[config.mk]
export PLATFORM = ihp-sg13g2
export DESIGN_NAME = mc_control_fsm
export DESIGN_NICKNAME = d
export VERILOG_FILES = /design/src/rtl/mc_pkg.sv /design/src/rtl/mc_control_fsm.sv
export SDC_FILE = /design/constraint.sdc
export NUM_CORES = 1
export LEC_CHECK = 0
export ABC_AREA = 1
export BUFFER_PORTS_ARGS = -buffer_cell sg13g2_buf_2
export CAP_MARGIN = 20
export CORE_UTILIZATION = 30
export CTS_CLUSTER_SIZE = 7
export DETAILED_ROUTE_END_ITERATION = 7
export PLACE_DENSITY = 0.6
export SYNTH_ARGS = -nofsm -noshare
export SYNTH_HDL_FRONTEND = slang
export SYNTH_SLANG_ARGS = --single-unit
[constraint.sdc]
create_clock -name clk -period 1.3 [get_ports clk]
set_input_delay 0.065 -clock clk [delete_from_list [all_inputs] [get_ports clk]]
set_output_delay 0.065 -clock clk [all_outputs]
set_load 0.05 [all_outputs]
[src/rtl/mc_pkg.sv]
// Shared multi-cycle CPU definitions: FSM state codes, opcode constants and the
// control-field encodings used by the controller, datapath and ALU decoder.
package mc_pkg;

  typedef enum logic [3:0] {
    StIdle   = 4'd0,
    StFetch  = 4'd1,
    StDecode = 4'd2,
    StMemAdr = 4'd3,
    StMemRd  = 4'd4,
    StMemWb  = 4'd5,
    StMemWr  = 4'd6,
    StExec   = 4'd7,
    StAluWb  = 4'd8,
    StBranch = 4'd9,
    StImmEx  = 4'd10,
    StImmWb  = 4'd11,
    StJump   = 4'd12,
    StJal    = 4'd13,
    StHalt   = 4'd14
  } state_e;

  // Opcodes, instruction[31:26]
  localparam logic [5:0] OpRtype = 6'b000000;
  localparam logic [5:0] OpJ     = 6'b000010;
  localparam logic [5:0] OpJal   = 6'b000011;
  localparam logic [5:0] OpBeq   = 6'b000100;
  localparam logic [5:0] OpBne   = 6'b000101;
  localparam logic [5:0] OpAddi  = 6'b001000;
  localparam logic [5:0] OpAndi  = 6'b001100;
  localparam logic [5:0] OpOri   = 6'b001101;
  localparam logic [5:0] OpLw    = 6'b100011;
  localparam logic [5:0] OpSw    = 6'b101011;

  // alu_op
  localparam logic [2:0] AluAdd   = 3'b000;
  localparam logic [2:0] AluSub   = 3'b001;
  localparam logic [2:0] AluFunct = 3'b010;
  localparam logic [2:0] AluAnd   = 3'b011;
  localparam logic [2:0] AluOr    = 3'b100;

  // pc_src
  localparam logic [1:0] PcAlu    = 2'b00;
  localparam logic [1:0] PcAluOut = 2'b01;
  localparam logic [1:0] PcJump   = 2'b10;

  // reg_dst
  localparam logic [1:0] DstRt = 2'b00;
  localparam logic [1:0] DstRd = 2'b01;
  localparam logic [1:0] DstRa = 2'b10;

  // mem_to_reg
  localparam logic [1:0] WbAluOut = 2'b00;
  localparam logic [1:0] WbMdr    = 2'b01;
  localparam logic [1:0] WbPc     = 2'b10;

  // alu_src_b
  localparam logic [1:0] SrcbReg   = 2'b00;
  localparam logic [1:0] SrcbFour  = 2'b01;
  localparam logic [1:0] SrcbImm   = 2'b10;
  localparam logic [1:0] SrcbBrOff = 2'b11;

endpackage

[src/rtl/mc_control_fsm.sv]
// Multi-cycle CPU control FSM. Registered state, outputs decoded from state;
// the memory strobes in FETCH follow mem_ready combinationally.
// Ports:
//   clk, rst_n (sync, active-low)  clock and reset
//   opcode, zero, mem_ready        instruction opcode, ALU zero flag, memory done
//   state                          current state code
//   iord .. alu_op                 datapath control strobes and selects
//   pc_en                          combined PC load enable
//   illegal                        sticky undecoded-opcode flag
module mc_control_fsm
  import mc_pkg::*;
#(
  parameter bit EN_BNE        = 1'b1,
  parameter bit EN_JAL        = 1'b1,
  parameter bit EN_LOGIC_IMM  = 1'b1,
  parameter bit MEM_HANDSHAKE = 1'b1
) (
  input  logic       clk,
  input  logic       rst_n,
  input  logic [5:0] opcode,
  input  logic       zero,
  input  logic       mem_ready,
  output logic [3:0] state,
  output logic       iord,
  output logic       mem_read,
  output logic       mem_write,
  output logic       ir_write,
  output logic       pc_write,
  output logic       branch,
  output logic       pc_en,
  output logic [1:0] pc_src,
  output logic       reg_write,
  output logic [1:0] reg_dst,
  output logic [1:0] mem_to_reg,
  output logic       alu_src_a,
  output logic [1:0] alu_src_b,
  output logic       ext_zero,
  output logic [2:0] alu_op,
  output logic       illegal
);

  state_e     state_q, state_d;
  logic [5:0] op_q;
  logic       bne_q;
  logic       illegal_q;
  logic       rdy;

  assign rdy = MEM_HANDSHAKE ? mem_ready : 1'b1;

  always_ff @(posedge clk) begin
    if (!rst_n) begin
      state_q   <= StIdle;
      op_q      <= '0;
      bne_q     <= 1'b0;
      illegal_q <= 1'b0;
    end else begin
      state_q <= state_d;
      // Later states see the opcode of the decoded instruction, not the live bus
      if (state_q == StDecode) begin
        op_q  <= opcode;
        bne_q <= (opcode == OpBne) && EN_BNE;
      end
      if (state_d == StHalt) illegal_q <= 1'b1;
    end
  end

  always_comb begin
    state_d = state_q;
    case (state_q)
      StIdle:   state_d = StFetch;
      StFetch:  state_d = rdy ? StDecode : StFetch;
      StDecode: begin
        case (opcode)
          OpLw, OpSw:    state_d = StMemAdr;
          OpRtype:       state_d = StExec;
          OpBeq:         state_d = StBranch;
          OpBne:         state_d = EN_BNE ? StBranch : StHalt;
          OpAddi:        state_d = StImmEx;
          OpAndi, OpOri: state_d = EN_LOGIC_IMM ? StImmEx : StHalt;
          OpJ:           state_d = StJump;
          OpJal:         state_d = EN_JAL ? StJal : StHalt;
          default:       state_d = StHalt;
        endcase
      end
      StMemAdr: state_d = (op_q == OpSw) ? StMemWr : StMemRd;
      StMemRd:  state_d = rdy ? StMemWb : StMemRd;
      StMemWr:  state_d = rdy ? StFetch : StMemWr;
      StExec:   state_d = StAluWb;
      StImmEx:  state_d = StImmWb;
      StMemWb, StAluWb, StImmWb, StBranch, StJump, StJal: state_d = StFetch;
      StHalt:   state_d = StHalt;
      default:  state_d = StIdle;
    endcase
  end

  always_comb begin
    iord       = 1'b0;
    mem_read   = 1'b0;
    mem_write  = 1'b0;
    ir_write   = 1'b0;
    pc_write   = 1'b0;
    branch     = 1'b0;
    pc_src     = PcAlu;
    reg_write  = 1'b0;
    reg_dst    = DstRt;
    mem_to_reg = WbAluOut;
    alu_src_a  = 1'b0;
    alu_src_b  = SrcbReg;
    ext_zero   = 1'b0;
    alu_op     = AluAdd;
    case (state_q)
      StFetch: begin
        mem_read  = 1'b1;
        alu_src_b = SrcbFour;
        ir_write  = rdy;
        pc_write  = rdy;
      end
      StDecode: alu_src_b = SrcbBrOff;
      StMemAdr: begin
        alu_src_a = 1'b1;
        alu_src_b = SrcbImm;
      end
      StMemRd: begin
        iord     = 1'b1;
        mem_read = 1'b1;
      end
      StMemWb: begin
        reg_write  = 1'b1;
        mem_to_reg = WbMdr;
      end
      StMemWr: begin
        iord      = 1'b1;
        mem_write = 1'b1;
      end
      StExec: begin
        alu_src_a = 1'b1;
        alu_op    = AluFunct;
      end
      StAluWb: begin
        reg_write = 1'b1;
        reg_dst   = DstRd;
      end
      StBranch: begin
        alu_src_a = 1'b1;
        alu_op    = AluSub;
        branch    = 1'b1;
        pc_src    = PcAluOut;
      end
      StImmEx: begin
        alu_src_a = 1'b1;
        alu_src_b = SrcbImm;
        case (op_q)
          OpAndi: begin
            alu_op   = AluAnd;
            ext_zero = 1'b1;
          end
          OpOri: begin
            alu_op   = AluOr;
            ext_zero = 1'b1;
          end
          default: alu_op = AluAdd;
        endcase
      end
      StImmWb: reg_write = 1'b1;
      StJump: begin
        pc_write = 1'b1;
        pc_src   = PcJump;
      end
      StJal: begin
        reg_write  = 1'b1;
        reg_dst    = DstRa;
        mem_to_reg = WbPc;
        pc_write   = 1'b1;
        pc_src     = PcJump;
      end
      default: ;
    endcase
  end

  // bne_q inverts the sense of zero so one branch state serves beq and bne
  assign pc_en   = pc_write | (branch & (zero ^ bne_q));
  assign state   = state_q;
  assign illegal = illegal_q;

endmodule

# Word-level counts from Yosys, hierarchy flattened

Cells that the tools add are included.

Register bits: 12
Output and inout bits: 26
Word-level logic and storage cells: 69

Equal/unequal tests: 27
Mux-type cells: 22
Bitwise gates (word level): 3
Reductions and logical operators: 13

Operators by type and width:

| cell                                          | number |
|---|---|
| one-hot mux 4 bit (9 select lines)            | 1 |
| == test 4 bit, second input constant          | 8 |
| == test 6 x 4 -> 1 bit, second input constant | 5 |
| one-hot mux 4 bit (6 select lines)            | 1 |
| == test 6 bit, second input constant          | 3 |
| == test 4 x 3 -> 1 bit, second input constant | 4 |
| OR reduction 2 bit                            | 7 |
| == test 6 x 2 -> 1 bit, second input constant | 2 |
| == test 6 x 3 -> 1 bit, second input constant | 2 |
| one-hot mux 2 bit (2 select lines)            | 3 |
| two-way mux 1 bit                             | 10 |
| one-hot mux 3 bit (3 select lines)            | 1 |
| == test 4 x 2 -> 1 bit, second input constant | 2 |
| OR reduction 4 bit                            | 2 |
| OR reduction 7 bit                            | 1 |
| zero test 6 bit                               | 1 |
| one-hot mux 2 bit (3 select lines)            | 1 |
| one-hot mux 3 bit (2 select lines)            | 1 |
| == test 4 x 1 -> 1 bit, second input constant | 1 |
| zero test 4 bit                               | 1 |
| two-way mux 2 bit                             | 2 |
| two-way mux 3 bit                             | 1 |
| OR reduction 3 bit                            | 1 |
| one-hot mux 1 bit (2 select lines)            | 1 |
| other kinds (3)                               | 3 |

# Longest topological paths before layout

Gate-level depths: netlist of the first run.

Depth after elaboration: 5
Mapped depth: 11
Gate-level depth less buffers: 11

# Least setup slack after synthesis of the first run

No wires, ideal clock.

Kind: reg2out
From: reg state_q[1] (netlist: state[1])
To: out alu_op[0]
Arrival time: 1.579 ns
Data required time: 1.235 ns
Setup slack: -0.344 ns
Cell stages (with the launch flop): 7
Cell sequence: dfrbpq_1 -> nand2_2 -> inv_2 -> nand2_1 -> nor3_1 -> nand2b_1 -> nand2_1

Word-level cells in the longest chain between the ends: 2
Elaborated cells on any way between the ends: 4
Those cells by class: 3 x eq/ne; 1 x mux

RTL lines:

| item                                                           | line                  | RTL |
|---|---|---|
| from (decl)                                                    | mc_control_fsm.sv:42  | `state_e state_q, state_d;` |
| from (signal assigned)                                         | mc_control_fsm.sv:52  | `state_q <= StIdle;` |
| from (signal assigned)                                         | mc_control_fsm.sv:57  | `state_q <= state_d;` |
| == test 4 bit / == test 4 x 3 -> 1 bit (equally long branches) | mc_control_fsm.sv:111 | `case (state_q)` |
| one-hot mux 3 bit (3 select lines) *                           | mc_control_fsm.sv:111 |  |
| to (decl)                                                      | mc_control_fsm.sv:38  | `output logic [2:0] alu_op,` |

Every way passes the cells marked *; elsewhere a longest branch is shown, timed or not.

# Final worst setup path of the first run

Same ends and word-level chain as after synthesis.

==> results of run 1 <==
-- cell type report --
| class | count | share of cell area (%) |
|---|---|---|
| Sequential cell | 12 | 27.6 |
| Tie cell | 12 | 4.05 |
| Timing Repair Buffer | 38 | 16.3 |
| Multi-Input combinational cell | 108 | 44.5 |
| Clock buffer | 3 | 2.03 |
| Inverter | 19 | 5.49 |
-- stage by stage --
step	TNS [ns]	instance area [sq um]	setup WS (ns)	power [mW]
finish	0	2150	0.123	1.29
global route	-0.000112	2150	-0.000112	1.36
global placement	0	2080	0.236	1.11
floorplan	0	1780	0.000139	0.973
CTS	0	2120	0.0423	1.29
detailed placement	0	2080	0.214	1.13
-- registers in the layout, summed over array words and instances, names as in the netlist --
register,cells
state,4
op_q,6
illegal,1
bne_q,1
-- report_power, final --
part | internal [mW] | switching [mW] | total, mW
combinational | 0.150 | 0.371 | 0.521
clock | 0.0850 | 0.0797 | 0.165
sequential | 0.564 | 0.0364 | 0.601
total | 0.799 | 0.487 | 1.29
-- worst min-delay path: cells and delay by family --
| family | cells | cell delay, ns |
|---|---|---|
| simple gates | 2 | 0.08 |
| buf+inv | 1 | 0.07 |
-- Yosys cell counts --
cell type	count
a21o_1	1
a21oi_1	13
and2_1	4
buf_1	4
dfrbpq_1	12
inv_1	15
inv_2	2
inv_4	2
nand2_1	29
nand2_2	4
nand2b_1	3
nand3_1	12
nor2_1	18
nor2_2	5
nor2b_1	3
nor3_1	6
nor3_2	1
nor4_1	1
o21ai_1	6
or2_1	1
tiehi	1
xor2_1	1
-- path summary, 6_finish.rpt --
path / to / slack (ns) / cells after the start
setup / recovery: alu_op[0] / 0.12 / 7
hold / removal: illegal / 0.07 / 3
setup reg to reg: illegal / 0.20 / 10
hold reg to reg: illegal / 0.29 / 2
-- per-layer routing --
metal	wire [um]	global-route usage (%)
Metal2	2010	11.8
Metal3	2110	8.50
Metal5	0	0
Metal4	39	0
-- logic make-up after synthesis --
family | synth area share, %
simple gates | 43.6
other cells | 0.434
compound gates | 11.1
xor+xnor | 0.869
flops | 35.2
buf+inv | 8.79
-- timing repair --
| action | 4_1_cts | 5_1_grt |
|---|---|---|
| setup buffers | 0 | 1 |
| endpoints found under the setup margin | 0 | 2 |
| gates resized for setup | 0 | 4 |
==> flow_summary_export.csv, run 1 <==
group,metric,value,unit
sta,drv_fanout,0,
floorplan,design.core.area,5310,sq um
layout,post-route-util,40.5,%
sta,setup_viol,0,
floorplan,n_tap_cell,0,
synth,ys_seq_elements,12,
setup_path,critical_path_buf_inv_count,2,
synth,synth_seq_area_share,35.2,%
clock_tree,clk_latency,0.17,ns
setup_path,path_class,"reg -> out",
placement,place_inst,188,
layout,post_route_cells_drive_above_1_share,31.8,%
sta,fmax,850,MHz
sta,post-route-period-util,90.5,%
layout,final_cell_mix,"buf_2, nand2_1, inv_1, nor2_1",
sta,hold_viol_final,0,
route,vias,1018,
floorplan,num_rows,19,
route,drt_iter0_drc,80,
grt,grt_max_degree,9,
clock_tree,postCtsHoldBufs,0,
setup_path,critPathTopFamily,"simple AND/OR/NAND/NOR gates",
route,drc,0,
power,p_leak,204,nW
flow_run,drv_cap,0,
setup_path,cp.required,1.24,ns
power,vdd_ir_drop_max,2.61,mV
synth,synth_top_area_share,35.2,%
route,antenna_left,0,
grt,grt_util_all_layers,4.96,%
placement,port_buffers,35,
placement,globalplace.congestion,0.572,
placement,hpwl,3.51,mm
status,status,"completed",
setup_path,cp_common_cell,"nand2_2",
synth,synth_top_area_cell,"dfrbpq_1",
clock_tree,cts_buffers,3,
floorplan,dieArea,12000,sq um
synth,synthTopCellsByArea,"dfrbpq_1, nand2_1, nor2_1, a21oi_1, nand3_1",
floorplan,initial_core_util,31.5,%
route,drt-total-wl,4.16,mm
sta,whs,0.0706,ns
layout,final_cells,192,
clock_tree,cts_htree_levels,1,
hold_path,hp-start,"rst_n",
sta,maxSlewViolCount,0,
clock_tree,clock_path_buffers,2,
layout,seq_area,593,sq um
layout,synthToLayoutAreaGrowth,28.6,%
floorplan,io_pins,36,
grt,grt_pass1_vias,1064,
setup_path,cp-end-kind,"primary output",
setup_path,cp_slowest_cell,"dfrbpq_2",
setup_path,startpoint_type,"flip-flop",
setup_path,worstPathCellList,"nand2_2 > inv_2 > nand2_2 > nor3_2 > nand2b_1 > nand2_1 > buf_4",
clock_tree,cts_tree,"done",
layout,diodes,0,
sta,worstMarginPinSlew,0.238,ns
layout,n_fill_cell,365,
synth,synth.distinct_cells,22,
sta,relSlewSlack,90.5,%
route,wl_per_cell,21.7,um
grt,grt_first_pass_wirelength,6.72,mm
synth,syn_inst,144,
layout,nets,204,
setup_path,cp_max_fo,6,
layout,final_common_cell,"buf_2",
grt,antenna_found_initial,0,
sta,clock_skew,0.00301,ns
layout,multiInputGateArea,956,sq um
clock_tree,path_clk_slew,0.04,ns
sta,period_minus_slack,1.18,ns
setup_path,arrival,1.11,ns
synth,syn-cell-area,1670,sq um
synth,syn_area_per_cell,11.6,sq um
floorplan,dieWidth,110,um
clock_tree,clockRootBuffer,"buf_4",
floorplan,fp.dieH,110,um
setup_path,r2r_start,"state[1]",
clock_tree,clkSinkCount,12,
setup_path,worstSetupStartpoint,"state[1]",
synth,yosys_warnings,1,
route,viasPerCell,5.30,
hold_path,min_path_type,"in -> reg",
route,drtPass1Iterations,4,
grt,grt-ovfl-total,0,
setup_path,cpPeakStageDelay,0.24,ns
power,p_per_area,599,nW/um^2
Power figures use the tool's default switching activity.
==> run 2, diff against run 1 <==
--- a/config.mk
+++ b/config.mk
@@ -5,7 +5,6 @@
 export SDC_FILE = /design/constraint.sdc
 export NUM_CORES = 1
 export LEC_CHECK = 0
-export ABC_AREA = 1
 export BUFFER_PORTS_ARGS = -buffer_cell sg13g2_buf_2
 export CAP_MARGIN = 20
 export CORE_UTILIZATION = 30
==> run 2 against run 1 <==
Flip-flop and latch count unchanged. Non-clock buffer count up 12. Global-route usage down 0.45 points. Critical endpoint unchanged.
==> flow_summary_export.csv, run 2 <==
group,metric,value,unit
floorplan,design.core.area,5450,sq um
grt,grt_util_all_layers,4.52,%
synth,syn-cell-area,1740,sq um
clock_tree,cts_buffers,3,
placement,globalplace.congestion,0.509,
power,p_per_area,464,nW/um^2
route,drt_iter0_drc,39,
clock_tree,cts_tree,"done",
clock_tree,clock_path_buffers,2,
clock_tree,clkSinkCount,12,
synth,synth.distinct_cells,28,
clock_tree,clk_latency,0.17,ns
setup_path,arrival,1.15,ns
setup_path,cp.required,1.24,ns
sta,post-route-period-util,93.7,%
route,antenna_left,0,
placement,port_buffers,35,
layout,final_area,2260,sq um
grt,grt_max_degree,9,
placement,place_inst,177,
sta,fmax,821,MHz
power,p_leak,206,nW
sta,clock_skew,0.000926,ns
sta,drv_fanout,0,
grt,grt-ovfl-total,0,
setup_path,cp-end-kind,"primary output",
power,p_sw,0.306,mW
layout,final_cell_mix,"buf_2, buf_1, tiehi",
synth,ys_seq_elements,12,
clock_tree,path_clk_slew,0.04,ns
synth,synth_seq_area_share,33.7,%
flow_run,drv_cap,0,
power,clkPwrFrac,16.2,%
floorplan,io_pins,36,
synth,synth_top_area_share,33.7,%
layout,post_route_cells_drive_above_1_share,28.3,%
floorplan,n_tap_cell,0,
sta,period_minus_slack,1.22,ns
layout,largest_reg_flops,6,
synth,yosys-top-cells-count,"dfrbpq_1, nand2b_1, and2_1, nand2_1, nor2_1",
route,wl_per_cell,22.2,um
floorplan,fp.dieH,111,um
layout,diodes,0,
clock_tree,cts_htree_levels,1,
layout,nets,195,
floorplan,num_rows,19,
layout,final_common_cell,"buf_2",
grt,grt_first_pass_wirelength,6.42,mm
power,power_frac_seq,51.5,%
grt,grt_pass1_vias,1084,
sta,worstMarginPinSlew,0.214,ns
route,drtPass1Iterations,4,
clock_tree,clockRootBuffer,"buf_4",
route,vias,1023,
synth,yosys_warnings,1,
placement,placed_cell_area,2160,sq um
status,status,"completed",
grt,antenna_found_initial,0,
synth,syn_area_per_cell,13.6,sq um
route,drc,0,
route,viasPerCell,5.56,
setup_path,path_class,"reg -> out",
layout,regMostFlops,"op_q",
power,swShare,29.3,%
sta,hold_viol_final,0,
route,drt-total-wl,4.08,mm
placement,hpwl,3.42,mm
sta,maxSlewViolCount,0,
hold_path,min_path_type,"in -> reg",
power,p_int,0.740,mW
setup_path,cp_max_fo,8,
sta,relSlewSlack,91.5,%
floorplan,dieWidth,111,um
setup_path,startpoint_type,"flip-flop",
layout,synthToLayoutAreaGrowth,29.4,%
synth,synth_ff_type,"dfrbpq_1",
floorplan,initial_core_util,32.0,%
floorplan,dieArea,12400,sq um
layout,final_cells,184,
power,share_comb_of_total_power,32.3,%
synth,syn_inst,128,
synth,synth_top_area_cell,"dfrbpq_1",
sta,setup_viol,0,
synth,synthTopCellsByArea,"dfrbpq_1, mux2_1, nand2b_1, and2_1, nand2_1",
power,vdd_ir_drop_max,3.08,mV
[run 2: cell count changes after synthesis, sizes merged, moves of 3 or more]
| cell | change |
|---|---|
| nand2 | -23 |
| inv | -16 |
| nor2 | -13 |
| nand2b | +10 |
| a21oi | -7 |
| and2 | +7 |
| nand3 | -7 |
| mux2 | +6 |
| buf | +5 |
| a21o | +4 |
| nor2b | +4 |
| a22oi | +3 |
| nand4 | +3 |
[run 2: what timing repair did]
action	CTS	global route
gates resized for setup	0	7
endpoints found under the setup margin	0	5
hold buffers	0	0
setup buffers	0	3
[run 2: logic make-up after synthesis]
logic type      after synthesis  synth area share (%)
buf+inv                      12                  7.08
simple gates                 71                  36.4
flops                        12                  33.7
mux                           6                  6.24
xor+xnor                      3                  2.50
other cells                   1                 0.416
compound gates               23                  13.6
[run 2: final cells by class]
class                           instances  area, sq um
Inverter                                3         16.3
Tie cell                               12         87.1
Timing Repair Buffer                   50          446
Fill cell                             376         3190
Multi-Input combinational cell        103         1070
Clock buffer                            4         50.8
Sequential cell                        12          591
[run 2: stage by stage]
step	utilization (%)	setup WS, ns	total power, mW	hold slack [ns]	TNS [ns]
global placement	39.6	0.150	0.872	0.249	0
floorplan	-	-0.132	0.789	0.241	-0.374
CTS	40.5	0.0369	1.05	0.0700	0
finish	41.4	0.0813	1.05	0.0691	0
detailed placement	39.6	0.149	0.876	0.254	0
global route	41.4	-0.0185	1.10	0.0760	-0.0359
[run 2: power by group through the flow]
stage	Combinational (mW)	Sequential, mW	Clock [mW]
floorplan	0.226	0.563	0
global placement	0.326	0.546	0
detailed placement	0.329	0.546	0
CTS	0.330	0.539	0.178
global route	0.365	0.540	0.192
finish	0.338	0.539	0.169
[run 2: worst paths after layout]
path,cells past startpoint,slack [ns],start,end
max reg2reg,6,0.11,state[1],illegal
min reg2reg,2,0.35,illegal,illegal
max,7,0.08,state[2],alu_op[0]
min,2,0.07,rst_n,state[0]
[run 2: critical path: stages, from the launching register on]
cell and delay [ns]:
dfrbpq_2 0.20, buf_2 0.11, nand2b_1 0.10, nand2b_1 0.10, nor4_2 0.16, nand2b_1 0.11
nand2b_1 0.06, buf_4 0.13
[run 2: layer usage]
metal   vias up  part of all wire [%]  global-route usage (%)  routed length [um]
Metal4        0                  0.91                       0                  37
Metal1      544                     -                       -                   -
Metal2      471                    50                    10.9                2050
Metal3        8                    49                    7.57                2000
Metal5        -                     0                       0                   0
